===== config.mk =====
export PLATFORM = asap7
export DESIGN_NAME = road_bg_scroller_flat
export DESIGN_NICKNAME = d
export VERILOG_FILES = /design/src/rtl/road_pkg.sv /design/src/rtl/road_bg_scroller_if.sv /design/src/rtl/road_bg_scroller_lane_mark_gen.sv /design/src/rtl/road_bg_scroller.sv /design/src/flat_wrapper.sv
export SDC_FILE = /design/constraint.sdc
export NUM_CORES = 1
export LEC_CHECK = 0
export ABC_AREA = 1
export BUFFER_PORTS_ARGS = -buffer_cell BUFx2_ASAP7_75t_R
export CORE_ASPECT_RATIO = 0.5
export CORE_MARGIN = 0.5
export CORE_UTILIZATION = 40
export CORNER = TC
export CTS_CLUSTER_SIZE = 14
export DETAILED_ROUTE_END_ITERATION = 6
export SETUP_SLACK_MARGIN = 20.0
export SLEW_MARGIN = 20
export SYNTH_ARGS = -nofsm -noshare
export SYNTH_HDL_FRONTEND = slang
export SYNTH_SLANG_ARGS = --single-unit

===== constraint.sdc =====
# times in ps, capacitances in fF
create_clock -name clk -period 575 [get_ports clk]
set_input_delay 115 -clock clk [delete_from_list [all_inputs] [get_ports clk]]
set_output_delay 115 -clock clk [all_outputs]
set_load 1 [all_outputs]

===== src/rtl/road_pkg.sv =====
// Shared types and constants for the scrolling road background.
package road_pkg;

  localparam int COORD_W     = 11;
  localparam int FRAME_W_DEF = 640;
  localparam int FRAME_H_DEF = 480;

  typedef enum logic [1:0] {
    LVL0 = 2'd0,
    LVL1 = 2'd1,
    LVL2 = 2'd2,
    LVL3 = 2'd3
  } level_t;

  typedef enum logic {
    ST_IDLE  = 1'b0,
    ST_FLASH = 1'b1
  } flash_state_t;

  typedef struct packed {
    logic [7:0] grass;
    logic [7:0] road;
    logic [7:0] mark;
  } palette_t;

  localparam palette_t PAL_L0 = '{grass: 8'h1C, road: 8'h49, mark: 8'hFF};
  localparam palette_t PAL_L1 = '{grass: 8'hF4, road: 8'h6D, mark: 8'hFC};
  localparam palette_t PAL_L2 = '{grass: 8'hFF, road: 8'h92, mark: 8'h03};
  localparam palette_t PAL_L3 = '{grass: 8'h10, road: 8'h24, mark: 8'hE0};

  function automatic palette_t get_palette(input level_t lvl);
    palette_t p;
    case (lvl)
      LVL0:    p = PAL_L0;
      LVL1:    p = PAL_L1;
      LVL2:    p = PAL_L2;
      LVL3:    p = PAL_L3;
      default: p = PAL_L0;
    endcase
    return p;
  endfunction

endpackage


===== src/rtl/road_bg_scroller_if.sv =====
// Pixel-stream bundle: scan position and frame controls in, colour and status out.
interface road_bg_scroller_if;
  import road_pkg::*;

  logic [COORD_W-1:0] pixelX;
  logic [COORD_W-1:0] pixelY;
  logic               startOfFrame;
  logic [1:0]         levelSel;
  logic [3:0]         speed;
  logic               pause;
  logic [7:0]         BG_RGB;
  logic               boardersDrawReq;
  logic               flashActive;

  modport master (
    output pixelX, pixelY, startOfFrame, levelSel, speed, pause,
    input  BG_RGB, boardersDrawReq, flashActive
  );

  modport slave (
    input  pixelX, pixelY, startOfFrame, levelSel, speed, pause,
    output BG_RGB, boardersDrawReq, flashActive
  );
endinterface


===== src/rtl/road_bg_scroller_lane_mark_gen.sv =====
// Combinational marking detector: solid road edge lines plus dashed lane
// dividers gated by the scrolled stripe phase.
module lane_mark_gen
  import road_pkg::*;
#(
  parameter int ROAD_LEFT  = 64,
  parameter int ROAD_RIGHT = 480,
  parameter int NUM_LANES  = 3,
  parameter int MARK_W     = 4,
  parameter int STRIPE_LEN = 32,
  parameter int PH_W       = 6
) (
  input  logic [COORD_W-1:0] i_pixelX,
  input  logic [PH_W-1:0]    i_phase,
  output logic               o_isMark
);

  localparam int LW   = (ROAD_RIGHT - ROAD_LEFT + 1) / NUM_LANES;
  localparam int HALF = MARK_W / 2;

  logic w_edge;
  logic w_lane;
  logic w_stripe_on;

  // Classify the column: inside an edge line, or within HALF of a lane boundary.
  always_comb begin
    int px;
    int dx;
    px     = int'(i_pixelX);
    w_edge = ((px >= ROAD_LEFT) && (px < ROAD_LEFT + MARK_W)) ||
             ((px <= ROAD_RIGHT) && (px > ROAD_RIGHT - MARK_W));
    w_lane = 1'b0;
    for (int k = 1; k < NUM_LANES; k++) begin
      dx = px - (ROAD_LEFT + k * LW);
      if ((dx > -HALF) && (dx < HALF)) begin
        w_lane = 1'b1;
      end
    end
  end

  assign w_stripe_on = (int'(i_phase) < STRIPE_LEN);
  assign o_isMark    = w_edge || (w_lane && w_stripe_on);

endmodule


===== src/rtl/road_bg_scroller.sv =====
// Road background generator: grass/road/marking colouring with vertical
// stripe scrolling, per-level palettes and a blinking level-change flash.
module road_bg_scroller
  import road_pkg::*;
#(
  parameter int ROAD_LEFT     = 64,
  parameter int ROAD_RIGHT    = 480,
  parameter int FRAME_W       = FRAME_W_DEF,
  parameter int FRAME_H       = FRAME_H_DEF,
  parameter int NUM_LANES     = 3,
  parameter int MARK_W        = 4,
  parameter int STRIPE_PERIOD = 64,
  parameter int STRIPE_LEN    = 32,
  parameter int FLASH_FRAMES  = 30
) (
  input  logic               clk,
  input  logic               resetN,
  road_bg_scroller_if.slave  bus
);

  localparam int PH_W  = (STRIPE_PERIOD > 1) ? $clog2(STRIPE_PERIOD) : 1;
  localparam int CNT_W = ($clog2(FLASH_FRAMES) < 3) ? 3 : $clog2(FLASH_FRAMES);

  localparam logic [CNT_W-1:0]   CNT_LOAD = CNT_W'(FLASH_FRAMES - 1);
  localparam logic [COORD_W-1:0] FW       = COORD_W'(FRAME_W);
  localparam logic [COORD_W-1:0] FH       = COORD_W'(FRAME_H);
  localparam logic [COORD_W-1:0] RL       = COORD_W'(ROAD_LEFT);
  localparam logic [COORD_W-1:0] RR       = COORD_W'(ROAD_RIGHT);

  flash_state_t     r_state;
  flash_state_t     w_state_nxt;
  logic [CNT_W-1:0] r_cnt;
  logic [CNT_W-1:0] w_cnt_nxt;
  level_t           r_level;
  level_t           w_level_nxt;
  level_t           w_level_req;
  logic [PH_W-1:0]  r_scroll;

  logic [PH_W-1:0]  w_phase;
  logic             w_isMark;
  logic             w_invert;
  palette_t         w_pal;
  logic [7:0]       w_bg_p0;
  logic             w_req_p0;
  logic [7:0]       r_bg_p1;
  logic             r_req_p1;

  assign w_level_req = level_t'(bus.levelSel);

  // Stripe offset advances by speed once per frame unless paused.
  always_ff @(posedge clk) begin
    if (!resetN) begin
      r_scroll <= '0;
    end else if (bus.startOfFrame && !bus.pause) begin
      r_scroll <= r_scroll + PH_W'(bus.speed);
    end
  end

  // Flash FSM, frame counter and active level registers.
  always_ff @(posedge clk) begin
    if (!resetN) begin
      r_state <= ST_IDLE;
      r_cnt   <= '0;
      r_level <= LVL0;
    end else begin
      r_state <= w_state_nxt;
      r_cnt   <= w_cnt_nxt;
      r_level <= w_level_nxt;
    end
  end

  // Next-state logic: all changes happen only at the start of a frame.
  always_comb begin
    w_state_nxt = r_state;
    w_cnt_nxt   = r_cnt;
    w_level_nxt = r_level;
    if (bus.startOfFrame) begin
      w_level_nxt = w_level_req;
      case (r_state)
        ST_IDLE: begin
          if (w_level_req != r_level) begin
            w_state_nxt = ST_FLASH;
            w_cnt_nxt   = CNT_LOAD;
          end
        end
        ST_FLASH: begin
          if (w_level_req != r_level) begin
            w_cnt_nxt = CNT_LOAD;
          end else if (r_cnt == '0) begin
            w_state_nxt = ST_IDLE;
          end else begin
            w_cnt_nxt = r_cnt - 1'b1;
          end
        end
        default: begin
          w_state_nxt = ST_IDLE;
          w_cnt_nxt   = '0;
        end
      endcase
    end
  end

  assign w_invert = (r_state == ST_FLASH) && r_cnt[2];
  assign w_phase  = PH_W'(bus.pixelY) - r_scroll;

  lane_mark_gen #(
    .ROAD_LEFT  (ROAD_LEFT),
    .ROAD_RIGHT (ROAD_RIGHT),
    .NUM_LANES  (NUM_LANES),
    .MARK_W     (MARK_W),
    .STRIPE_LEN (STRIPE_LEN),
    .PH_W       (PH_W)
  ) u_lane_mark_gen (
    .i_pixelX (bus.pixelX),
    .i_phase  (w_phase),
    .o_isMark (w_isMark)
  );

  // Pixel colour and collision flag for the current scan position.
  always_comb begin
    w_pal    = get_palette(r_level);
    w_bg_p0  = 8'h00;
    w_req_p0 = 1'b0;
    if ((bus.pixelX >= FW) || (bus.pixelY >= FH)) begin
      w_bg_p0  = 8'h00;
      w_req_p0 = 1'b0;
    end else if ((bus.pixelX < RL) || (bus.pixelX > RR)) begin
      w_bg_p0  = w_invert ? ~w_pal.grass : w_pal.grass;
      w_req_p0 = 1'b1;
    end else if (w_isMark) begin
      w_bg_p0  = w_pal.mark;
    end else begin
      w_bg_p0  = w_invert ? ~w_pal.road : w_pal.road;
    end
  end

  // p0 -> p1: register the colour one cycle after the pixel position.
  always_ff @(posedge clk) begin
    if (!resetN) begin
      r_bg_p1  <= 8'h00;
      r_req_p1 <= 1'b0;
    end else begin
      r_bg_p1  <= w_bg_p0;
      r_req_p1 <= w_req_p0;
    end
  end

  assign bus.BG_RGB          = r_bg_p1;
  assign bus.boardersDrawReq = r_req_p1;
  assign bus.flashActive     = (r_state == ST_FLASH);

endmodule

===== src/flat_wrapper.sv =====
// flat-port wrapper written by rule: the top's interface ports become plain ports
module road_bg_scroller_flat import road_pkg::*;
#(
  parameter int ROAD_LEFT     = 64,
  parameter int ROAD_RIGHT    = 480,
  parameter int FRAME_W       = FRAME_W_DEF,
  parameter int FRAME_H       = FRAME_H_DEF,
  parameter int NUM_LANES     = 3,
  parameter int MARK_W        = 4,
  parameter int STRIPE_PERIOD = 64,
  parameter int STRIPE_LEN    = 32,
  parameter int FLASH_FRAMES  = 30
)
  (clk, resetN, bus_pixelX, bus_pixelY, bus_startOfFrame, bus_levelSel, bus_speed, bus_pause, bus_BG_RGB, bus_boardersDrawReq, bus_flashActive);
  road_bg_scroller_if bus_i ();
  input  logic clk;
  input  logic resetN;
  input wire logic [$bits(bus_i.pixelX)-1:0] bus_pixelX;
  input wire logic [$bits(bus_i.pixelY)-1:0] bus_pixelY;
  input wire logic [$bits(bus_i.startOfFrame)-1:0] bus_startOfFrame;
  input wire logic [$bits(bus_i.levelSel)-1:0] bus_levelSel;
  input wire logic [$bits(bus_i.speed)-1:0] bus_speed;
  input wire logic [$bits(bus_i.pause)-1:0] bus_pause;
  output wire logic [$bits(bus_i.BG_RGB)-1:0] bus_BG_RGB;
  output wire logic [$bits(bus_i.boardersDrawReq)-1:0] bus_boardersDrawReq;
  output wire logic [$bits(bus_i.flashActive)-1:0] bus_flashActive;
  assign bus_i.pixelX = bus_pixelX;
  assign bus_i.pixelY = bus_pixelY;
  assign bus_i.startOfFrame = bus_startOfFrame;
  assign bus_i.levelSel = bus_levelSel;
  assign bus_i.speed = bus_speed;
  assign bus_i.pause = bus_pause;
  assign bus_BG_RGB = bus_i.BG_RGB;
  assign bus_boardersDrawReq = bus_i.boardersDrawReq;
  assign bus_flashActive = bus_i.flashActive;
  road_bg_scroller #(.ROAD_LEFT(ROAD_LEFT), .ROAD_RIGHT(ROAD_RIGHT), .FRAME_W(FRAME_W), .FRAME_H(FRAME_H), .NUM_LANES(NUM_LANES), .MARK_W(MARK_W), .STRIPE_PERIOD(STRIPE_PERIOD), .STRIPE_LEN(STRIPE_LEN), .FLASH_FRAMES(FLASH_FRAMES)) u_core (.clk(clk), .resetN(resetN), .bus(bus_i));
endmodule

# ---- Word level (Yosys, flattened, before mapping)
# Cells that the tools add are included.
dict set report totals {
  elab_cells 66
  reg_bits 23
  output_inout_bits 10
  inputBits 32
}
dict set report op_classes {
  eq_ne 6
  bitwise 4
  n_reduce_logical 16
  mux 16
  magnitude_cmp 13
  n_addsub 5
}
# cell n
set ops {}
lappend ops {{$pmux 24 s4} 1}
lappend ops {{$mux 8} 4}
lappend ops {{$gt 12x2->1 const B} 2}
lappend ops {{$lt 12x3->1 const B} 2}
lappend ops {{$gt 11x9->1 const B} 2}
lappend ops {{$lt 11x7->1 const B} 2}
lappend ops {{$not 8->8} 2}
lappend ops {{$mux 5} 3}
lappend ops {{$sub 11x8->12 const B} 1}
lappend ops {{$sub 11x9->12 const B} 1}
lappend ops {{$ge 11x10->1 const B} 1}
lappend ops {{$ge 11x7->1 const B} 1}
lappend ops {{$ge 11x9->1 const B} 1}
lappend ops {{$le 11x9->1 const B} 1}
lappend ops {{$pmux 5 s2} 1}
lappend ops {{$logic_and 1x1->1} 7}
lappend ops {{$add 6x4->6} 1}
lappend ops {{$lt 6x6->1 const B} 1}
lappend ops {{$mux 1} 6}
lappend ops {{$sub 6x6->6} 1}
lappend ops {{$logic_not 5->1} 1}
lappend ops {{$sub 5x1->5 const B} 1}
lappend ops {{$eq 2x2->1 const B} 2}
lappend ops {{$logic_or 1x1->1} 4}
lappend ops {{other kinds (10)} 11}

# ---- Logic depth before layout (Yosys ltp)
# Gate-level depths: netlist of run 1.
dict set report depth {
  word_depth 9
  mapped_depth 13
  mapped_depth_nobuf 12
}

# ---- Modules after synthesis
# From an unflattened synthesis of run 1, not the netlist that was laid out.
dict set report hier_totals {
  cells_unflattened 289
  hier_area_um2 32.688
}
# module n_inst cells_per_inst seq_area_each_um2 area_per_inst_um2
set modules_own_cells {}
lappend modules_own_cells {road_bg_scroller 1 227 6.707 26.754}
lappend modules_own_cells {lane_mark_gen 1 62 0.000 5.934}

# ---- Worst setup path after synthesis of run 1
# No wires, ideal clock.
dict set report synth_timing {
  path_kind {in2reg}
  startpoint {input port bus_pixelX[4]}
  endpoint {register u_core.r_bg_p1[6] (netlist: u_core.bus.BG_RGB[6])}
  path_stages 12
  slack_ps 224.4
  required_time_ps 553.8
  setup_ps 21.2
  n_path_buf 1
  arrival_time_ps 329.4
  cell_sequence {BUFx6f -> NAND3x1 -> OAI21x1 -> INVx3 -> NAND2x1 -> NAND2x1 -> NOR3x1 -> OAI21x1 -> NAND2x1 -> AOI21x1 -> AOI21x1 -> AOI21x1}
}
dict set report synth_via {
  elab_chain_cells 9
  elab_cells_between_ends 27
  classes_between {add/sub: 2; order compare: 11; mux: 4; reduce/logical: 10}
}
# element line_no
set synth_rtl {}
lappend synth_rtl {{from (decl)} flat_wrapper.sv:18} ;# input wire logic [$bits(bus_i.pixelX)-1:0] bus_pixelX;
lappend synth_rtl {{$sub 11x8->12} road_bg_scroller_lane_mark_gen.sv:34} ;# dx = px - (ROAD_LEFT + k * LW);
lappend synth_rtl {{$gt 12x2->1 or $lt 12x3->1 (tied branches)} road_bg_scroller_lane_mark_gen.sv:35} ;# if ((dx > -HALF) && (dx < HALF)) begin
lappend synth_rtl {{$logic_and 1x1->1} road_bg_scroller_lane_mark_gen.sv:35}
lappend synth_rtl {{$mux 1 (2 in a row)} road_bg_scroller_lane_mark_gen.sv:35}
lappend synth_rtl {{$logic_and 1x1->1} road_bg_scroller_lane_mark_gen.sv:42} ;# assign o_isMark = w_edge || (w_lane && w_stripe_on);
lappend synth_rtl {{$logic_or 1x1->1} road_bg_scroller_lane_mark_gen.sv:42}
lappend synth_rtl {{$mux 8} road_bg_scroller.sv:130} ;# end else if (w_isMark) begin
lappend synth_rtl {{$mux 8} road_bg_scroller.sv:127} ;# end else if ((bus.pixelX < RL) || (bus.pixelX > RR)) begin
lappend synth_rtl {{to (signal assigned)} road_bg_scroller.sv:143} ;# r_bg_p1 <= w_bg_p0;
lappend synth_rtl {{to (decl)} road_bg_scroller.sv:45} ;# logic [7:0] r_bg_p1;
# Parallel ways exist; a longest one is shown, timed or not.
# A chain may end at the register's enable or synchronous reset.

# ---- Final worst setup path of run 1
dict set report layout_timing {
  startpoint {input port bus_pixelX[6]}
  endpoint {register u_core.r_bg_p1[0] (netlist: u_core.bus.BG_RGB[0])}
}
# Same word-level chain as after synthesis.

==> flow_summary.yaml, run 1 <==
outcome:
  status: "complete, no violations"
place:
  placed_cell_area_um2: 29.3
  place_congestion: 0.490
  dp_hpwl_um: 379
  io_buffers: 41
synthesis:
  synthTopCellsByArea: "DFFHQNx1 (26%), AOI21x1 (10%), INVx1 (7.3%), OAI21x1 (5.9%), AO21x1 (5.8%)"
  avgSynthCellArea_um2: 0.116
  synth_cell_types: 32
  seq_area_frac_synth_pct: 26.0
  synth_compound_area_share_pct: 30.1
  synth_nets: 258
  ys_ff_latch: 23
  syn_inst: 223
  synthSimpleGateAreaFrac_pct: 25.8
  ys.flop_type: "DFFHQNx1"
  synth-xor-area-share_pct: 5.03
  yosysWarnings: 1
  async_flop_share_pct: 0
  synth.most_common_cell: "INVx1"
  synth_adder_area_share_pct: 2.38
  synth_comb_area_leader: "compound AO/OA/AOI/OAI gates"
  yosysTopAreaCell: "DFFHQNx1"
  netlist.area_leader.share_pct: 26.0
  netlist_area_um2: 25.8
  synth_common_cells: "INVx1 (43), DFFHQNx1 (23), AOI21x1 (22)"
detailed_routing:
  totalWireLength_um: 436
  drtIter0Drc: 34
  routed-wl-m3_um: 197
  drt-wirelength-per-cell_um: 1.44
  wl_m2_um: 194
  wl_m4_um: 30
  drcViolationCount: 0
  ant_nets: 0
  highest_layer: "M5"
  num_vias: 1871
  dr.pass1.iters: 3
  vias_per_cell: 6.17
timing:
  drv_slew: 0
  fin_crit_ps: 329
  rsz0062_at_grt: "no"
  worst_pin_slew_ps: 76.5
  skew_ps: 2.13
  finalCritPeriodShare_pct: 57.2
  max_freq_ghz: 3.04
  hold_violations: 0
  tns_ps: 0
  hold_slack_ps: 59.5
  setup_viol: 0
  slew_headroom_pct: 76.1
clocking:
  clk_latency_ps: 52
  cts_setup_buffers: 0
  htree_levels: 1
  root_buffer: "BUFx4"
  cts_buffer_depth: 2
  clk_transition_reported_paths_ps: 24
  cts_resized: 0
  cts_hold_buf: 0
  cts_buffers: 3
  cts_tree: "built"
  clock-sinks: 23
grt:
  grt_max_degree: 13
  grt_usage_pct: 6.92
  overflow: 0
  grt_pass1_vias: 1809
  grt_pass1_wl_um: 741
power:
  cellPowerDensity_nw_per_um2: 3840
  p_leak_nw: 23.6
  comb_power_share_pct: 32.0
  ir_worst_vdd_uv: 1550
  seqPwrFrac_pct: 46.0
  power.share.switching_pct: 32.1
  p_int_uw: 77.3
  power.total_uw: 114
  switching_power_uw: 36.6
  clockPowerShare_pct: 22.0
layout:
  final_nets: 299
  drive_gt1_share_pct: 31.9
  post-route-cell-area_um2: 29.7
  diodes: 0
  fillers: 341
  postLayoutCoreUtil_pct: 48.7
  syn_to_final_growth_pct: 15.0
run:
  cap_violations: 0
worst_setup_path:
  crit_arrival_ps: 370
  crit_family: "compound AO/OA/AOI/OAI gates"
  r2r_start: "u_core.r_scroll[0]$_SDFFE_PN0P_"
  path_common_cell: "AOI21x1"
  worst_path_max_delay_cell: "BUFx2"
  crit_path_cell_trace: "BUFx2 -> INVx1 -> NOR2x1 -> NAND3x1 -> AOI21x1 -> NOR2x2 -> NAND2x1 -> NOR2x1 -> OAI21x1 -> NAND2x1 -> AOI21x1 -> AOI21x1 -> AOI21x1"
  cp.required_ps: 616
  criticalPathCategory: "in -> reg"
  start_kind: "input port"
  cp_num_buf_inv: 2
  worstSetupEndpointType: "flip-flop"
  path_max_fanout: 7
  crit_path_start: "bus_pixelX[6]"
  critPathMaxStageDelay_ps: 28
min_path:
  hold_path_class: "reg -> reg"
  hp-start: "u_core.r_scroll[3]$_SDFFE_PN0P_"
die:
  die-area_um2: 82.5
  row_count: 20
  die_x_um: 12.4
  core-area_um2: 60.9
  die_y_um: 6.68
  pin_count: 42
  initial_utilization_pct: 42.3
==> power by group through the flow <==
stage / combinational, mW / sequential (mW) / clock (mW)
final: 0.0364 / 0.0525 / 0.0251
after detailed placement: 0.0364 / 0.0545 / 0
after CTS: 0.0365 / 0.0525 / 0.0260
after global routing: 0.0383 / 0.0526 / 0.0269
after global placement: 0.0362 / 0.0544 / 0
after floorplan: 0.0295 / 0.0541 / 0
==> flip-flops by register name, summed over array words and instances (netlist names) <==
signal,flops
u_core.bus.flashActive,1
u_core.bus.boardersDrawReq,1
u_core.bus.BG_RGB,8
u_core.r_scroll,6
u_core.r_cnt,5
u_core.r_level,2
==> path summary, 6_finish.rpt <==
| path | slack, ps | to | cells after the start |
|---|---|---|---|
| setup / recovery | 246 | u_core.bus.BG_RGB[0]$_SDFF_PP0_ | 13 |
| hold / removal | 59 | u_core.r_scroll[3]$_SDFFE_PN0P_ | 1 |
| setup reg to reg | 282 | u_core.r_scroll[5]$_SDFFE_PN0P_ | 12 |
| hold reg to reg | 59 | u_core.r_scroll[3]$_SDFFE_PN0P_ | 1 |
==> metrics by stage <==
stage,instances,setup slack [ps]
floorplan,223,224
global placement,299,186
detailed placement,299,184
CTS,303,245
global route,303,234
finish,303,246
==> cell usage in the layout (no fill, tap or decap), types with 4 or more instances in the layout <==
cell      synthesis  layout
AND2x2            7       7
DFFHQNx1         23      23
NOR2x1           16      16
AOI21x1          22      22
AND3x1            5       5
XOR2x2            4       4
INVx1            43      43
OAI21x1          13      13
OA21x2           11      11
AO21x1           17      17
BUFx2             1      42
NAND2x1          17      17
OR3x1             5       5
==> logic make-up (layout without fill, tap and decap cells) <==
group | Yosys count | count (layout)
AO/OA/AOI/OAI | 71 | 71
buffers and inverters | 51 | 91
XOR/XNOR | 8 | 8
AND/OR/NAND/NOR | 67 | 67
flip-flops | 23 | 23
adder cells (fa/ha/maj) | 3 | 3
==> metal layers <==
layer,global-route usage [%],vias to the layer above
M1,-,799
M2,16.6,957
M3,13.3,83
M4,2.25,32
M5,1.65,0
M6,0,0
M7,0,-
==> layout make-up <==
type                            instances  area (um2)  share of cell area (%)
Multi-Input combinational cell        149        16.3                    55.1
Tap cell                               40        1.17                    3.93
Clock buffer                            4       0.379                    1.28
Inverter                               46        2.08                    7.03
Timing Repair Buffer                   41        2.99                    10.1
Sequential cell                        23        6.71                    22.6
Power figures use the tool's default switching activity.
==> run 2: changes to the inputs <==
clock period = 325 ps   (was 575 ps; I/O delays follow)
==> run 2 against run 1 <==
Compared with the run above:
- combinational power rose by 87%
- non-clock buffer count rose by 12
- die area did not move
- clock-buffer cell count did not move
- critical path depth fell by 1
- sequential share of layout area fell by 0.82 points
- clock power rose by 78%
- sequential cell count did not move
- core utilization rose by 1.8 points
- setup slack got worse by 210 ps
- via count rose by 3.4%
- hold slack got worse by 24 ps
- critical path type is now reg -> reg
- highest routed layer unchanged
==> flow_summary.yaml, run 2 (synthesis gave the netlist of run 1 again) <==
outcome:
  status: "complete, no violations"
power:
  comb_power_share_pct: 33.1
  ir_worst_vdd_uv: 2760
  cellPowerDensity_nw_per_um2: 6670
  power.share.switching_pct: 31.9
  p_leak_nw: 25.2
  seqPwrFrac_pct: 45.2
  clockPowerShare_pct: 21.7
  switching_power_uw: 65.5
  power.total_uw: 205
  p_int_uw: 140
layout:
  multi_input_area_um2: 16.3
  syn_to_final_growth_pct: 19.4
  stdcell_count: 315
  final_nets: 311
  fillers: 346
  diodes: 0
  drive_gt1_share_pct: 35.3
  post-route-cell-area_um2: 30.8
  postLayoutCoreUtil_pct: 50.5
  largest_reg_flops: 8
  final_cell_mix: "INVx1 (42), BUFx2 (42), DFFHQNx1 (23)"
  final-seq-area_um2: 6.71
place:
  io_buffers: 41
  place_ws_ps: -3.96
  placed_cells: 310
  placed_cell_area_um2: 30.3
  dp_hpwl_um: 383
  place_congestion: 0.491
clocking:
  cts_buffer_depth: 2
  clk_latency_ps: 53
  clk_transition_reported_paths_ps: 24
  htree_levels: 1
  root_buffer: "BUFx4"
  cts_tree: "built"
  clock-sinks: 23
  cts_buffers: 3
timing:
  hold_violations: 0
  hold_slack_ps: 35.6
  skew_ps: 2.40
  worst_pin_slew_ps: 75.7
  finalCritPeriodShare_pct: 90.0
  rsz0062_at_grt: "no"
  slew_headroom_pct: 76.3
  fin_crit_ps: 292
  setup_ws_ps: 32.5
  max_freq_ghz: 3.42
  tns_ps: 0
  setup_viol: 0
  drv_slew: 0
worst_setup_path:
  r2r_start: "u_core.r_scroll[0]$_SDFFE_PN0P_"
  rr_worst_depth: 12
  critPathMaxStageDelay_ps: 57
  crit_arrival_ps: 336
  path_common_cell: "INVx1"
  crit_path_cell_trace: "INVx1 -> AND2x2 -> FAx1 -> INVx1 -> FAx1 -> INVx1 -> FAx1 -> INVx1 -> AND3x1 -> INVx2 -> AOI21x1 -> OA21x2"
  crit_path_start: "u_core.r_scroll[0]$_SDFFE_PN0P_"
  worst_path_max_delay_cell: "DFFHQNx1"
  worstSetupEndpointType: "flip-flop"
  path_max_fanout: 3
  criticalPathCategory: "reg -> reg"
  cp.required_ps: 369
  start_kind: "flip-flop"
grt:
  grt_usage_pct: 6.88
  grt_max_degree: 13
  grt_pass1_vias: 1896
  overflow: 0
  grt_pass1_wl_um: 743
die:
  pin_count: 42
  die-area_um2: 82.5
  die_y_um: 6.68
  row_count: 20
  core-area_um2: 60.9
  initial_utilization_pct: 42.3
  die_x_um: 12.4
min_path:
  hold_depth: 2
  hold_path_class: "in -> reg"
  hp-start: "bus_levelSel[0]"
run:
  cap_violations: 0
detailed_routing:
  drtIter0Drc: 12
  totalWireLength_um: 432
  ant_nets: 0
  drcViolationCount: 0
  vias_per_cell: 6.14
  dr.pass1.iters: 3
  num_vias: 1935
  drt-wirelength-per-cell_um: 1.37
==> run 2: final cells by class <==
cell class                      count  share of cell area (%)
Sequential cell                    23                    21.8
Inverter                           46                    6.82
Clock buffer                        4                    1.23
Multi-Input combinational cell    149                    53.1
Tap cell                           40                    3.79
Timing Repair Buffer               53                    13.3
==> run 2: power groups by stage <==
stage          Combinational (mW)  Clock [mW]  Sequential [mW]
2_1_floorplan              0.0522           0           0.0957
3_3_place_gp               0.0674           0           0.0963
3_5_place_dp               0.0678           0           0.0964
4_1_cts                    0.0680      0.0454           0.0928
5_1_grt                    0.0713      0.0480           0.0931
6_report                   0.0679      0.0446           0.0927
==> run 2: worst paths after layout <==
check,endpoint,slack (ps)
worst max-delay path,u_core.r_scroll[5]$_SDFFE_PN0P_,33
worst min register to register,u_core.r_scroll[3]$_SDFFE_PN0P_,60
worst min-delay path,u_core.r_level[0]$_SDFFE_PN0P_,36
worst max register to register,u_core.r_scroll[5]$_SDFFE_PN0P_,33
==> run 2: layer usage <==
metal	up-vias	wire [um]	GRT usage, %
M6	0	0	0
M5	0	16	1.65
M7	-	0	0
M2	998	181	15.6
M1	823	-	-
M4	30	26	2.05
M3	84	207	14.2
==> run 2: timing repair <==
action | CTS | global route
hold buffers | 0 | 0
resized for setup | 0 | 1
endpoints found under the setup margin | 0 | 1
setup buffers | 0 | 1
endpoints found under the hold margin | 0 | 0
==> run 2: worst max-delay path: cells and delay by family (launching register included) <==
kind,cells,cell delay (ps)
fa+ha+maj,3,57
buf+inv,5,80
simple gates,2,53
flops,1,57
compound gates,2,35
==> run 3: changes to the inputs <==
CORE_ASPECT_RATIO = 2   (was 0.5)
==> run 3 against run 2 <==
Compared with the run above:
- wire length up 18%
- clock power up 1%
- clock-buffer cell count unchanged
- setup slack better by 5.5 ps
- register-to-register slack better by 5 ps
- fmax up 1.9%
- via count down 1.9%
- final area up 5.0%
- sequential power about the same
- largest power group unchanged
==> flow_summary.yaml, run 3 (synthesis gave the netlist of run 1 again) <==
worst_setup_path:
  start_kind: "flip-flop"
  cp.required_ps: 370
  worstSetupEndpointType: "flip-flop"
  criticalPathCategory: "reg -> reg"
  r2r_setup_slack_ps: 38
  path_max_fanout: 3
  crit_arrival_ps: 332
power:
  power.share.switching_pct: 32.3
  p_leak_nw: 25.6
  cellPowerDensity_nw_per_um2: 6420
  comb_power_share_pct: 33.6
  switching_power_uw: 66.9
  ir_worst_vdd_uv: 2840
  p_int_uw: 140
  power.total_uw: 207
  clockPowerShare_pct: 21.7
  seqPwrFrac_pct: 44.7
die:
  initial_utilization_pct: 41.5
  die_y_um: 12.4
  pin_count: 42
  die-area_um2: 82.5
  core-area_um2: 62.2
  row_count: 41
  die_x_um: 6.68
timing:
  setup_viol: 0
  worst_pin_slew_ps: 79.6
  fin_crit_ps: 287
  tns_ps: 0
  setup_ws_ps: 38.0
  slew_headroom_pct: 75.1
  drv_slew: 0
  hold_violations: 0
  max_freq_ghz: 3.48
  finalCritPeriodShare_pct: 88.3
  skew_ps: 2.35
  rsz0062_at_grt: "no"
place:
  placed_cells: 356
  place_congestion: 0.499
  dp_hpwl_um: 462
  place_ws_ps: -3.77
  io_buffers: 41
layout:
  postLayoutCoreUtil_pct: 52.0
  drive_gt1_share_pct: 36.0
  largest_reg_flops: 8
  stdcell_count: 360
  final_cell_mix: "INVx1 (42), BUFx2 (42), DFFHQNx1 (23)"
  diodes: 0
  final_nets: 314
  syn_to_final_growth_pct: 25.4
clocking:
  htree_levels: 1
  cts_buffers: 3
  cts_resized: 0
  clock-sinks: 23
  cts_tree: "built"
  clk_latency_ps: 53
  cts_buffer_depth: 2
  cts_setup_buffers: 0
  root_buffer: "BUFx4"
  cts_hold_buf: 0
  clk_transition_reported_paths_ps: 25
detailed_routing:
  totalWireLength_um: 509
  dr.pass1.iters: 2
  drcViolationCount: 0
  drt-wirelength-per-cell_um: 1.41
  ant_nets: 0
  num_vias: 1899
  vias_per_cell: 5.28
  drtIter0Drc: 13
grt:
  grt_max_degree: 13
  grt_pass1_wl_um: 848
  overflow: 0
  grt_pass1_vias: 2018
  grt_usage_pct: 8.32
outcome:
  status: "complete, no violations"
run:
  cap_violations: 0
min_path:
  hold_path_class: "in -> reg"
==> run 3: changes by cell type in the layout (fill, tap and decap cells not counted), sizes merged <==
cell,delta
BUF,+3
==> run 3: worst paths after layout <==
path	start	end	cells after the start
hold reg to reg	u_core.r_scroll[3]$_SDFFE_PN0P_	u_core.r_scroll[3]$_SDFFE_PN0P_	1
hold / removal	bus_levelSel[1]	u_core.r_level[1]$_SDFFE_PN0P_	2
setup reg to reg	u_core.r_scroll[0]$_SDFFE_PN0P_	u_core.r_scroll[5]$_SDFFE_PN0P_	12
setup / recovery	u_core.r_scroll[0]$_SDFFE_PN0P_	u_core.r_scroll[5]$_SDFFE_PN0P_	12
==> run 3: layout make-up <==
| type | instances | area, um2 |
|---|---|---|
| fillers | 381 | 29.8 |
| multi-input cells | 149 | 16.3 |
| flip-flops and latches | 23 | 6.71 |
| repair buffers | 56 | 4.42 |
| well taps | 82 | 2.39 |
| inverters | 46 | 2.10 |
| clock buffers | 4 | 0.379 |
==> run 3: per-layer routing <==
| metal | wire length (um) | vias up | GRT usage (%) |
|---|---|---|---|
| M4 | 25 | 23 | 1.69 |
| M7 | 0 | - | 0 |
| M3 | 336 | 59 | 22.6 |
| M6 | 0 | 0 | 0 |
| M1 | - | 828 | - |
| M2 | 133 | 989 | 12.3 |
| M5 | 14 | 0 | 2.30 |
==> run 3: power groups by stage <==
stage	Clock (mW)	Combinational [mW]	Sequential [mW]
after global placement	0	0.0698	0.0963
final	0.0451	0.0696	0.0927
after global routing	0.0485	0.0733	0.0930
after CTS	0.0462	0.0701	0.0928
after floorplan	0	0.0522	0.0957
after detailed placement	0	0.0699	0.0963
==> run 3: critical path, stage by stage, from the launching register on <==
cell      delay [ps]
DFFHQNx1          56
INVx1             16
AND2x2            26
FAx1              17
INVx1             17
FAx1              19
INVx1             17
FAx1              19
INVx1             16
AND3x1            28
INVx2             11
AOI21x1           12
OA21x2            24
==> run 3: through the flow <==
step	hold WS, ps	instance area [um2]
floorplan	56.7	25.8
global placement	58.8	31.9
detailed placement	59.6	31.9
finish	34.9	32.3
CTS	34.3	32.3
global route	32.8	32.3
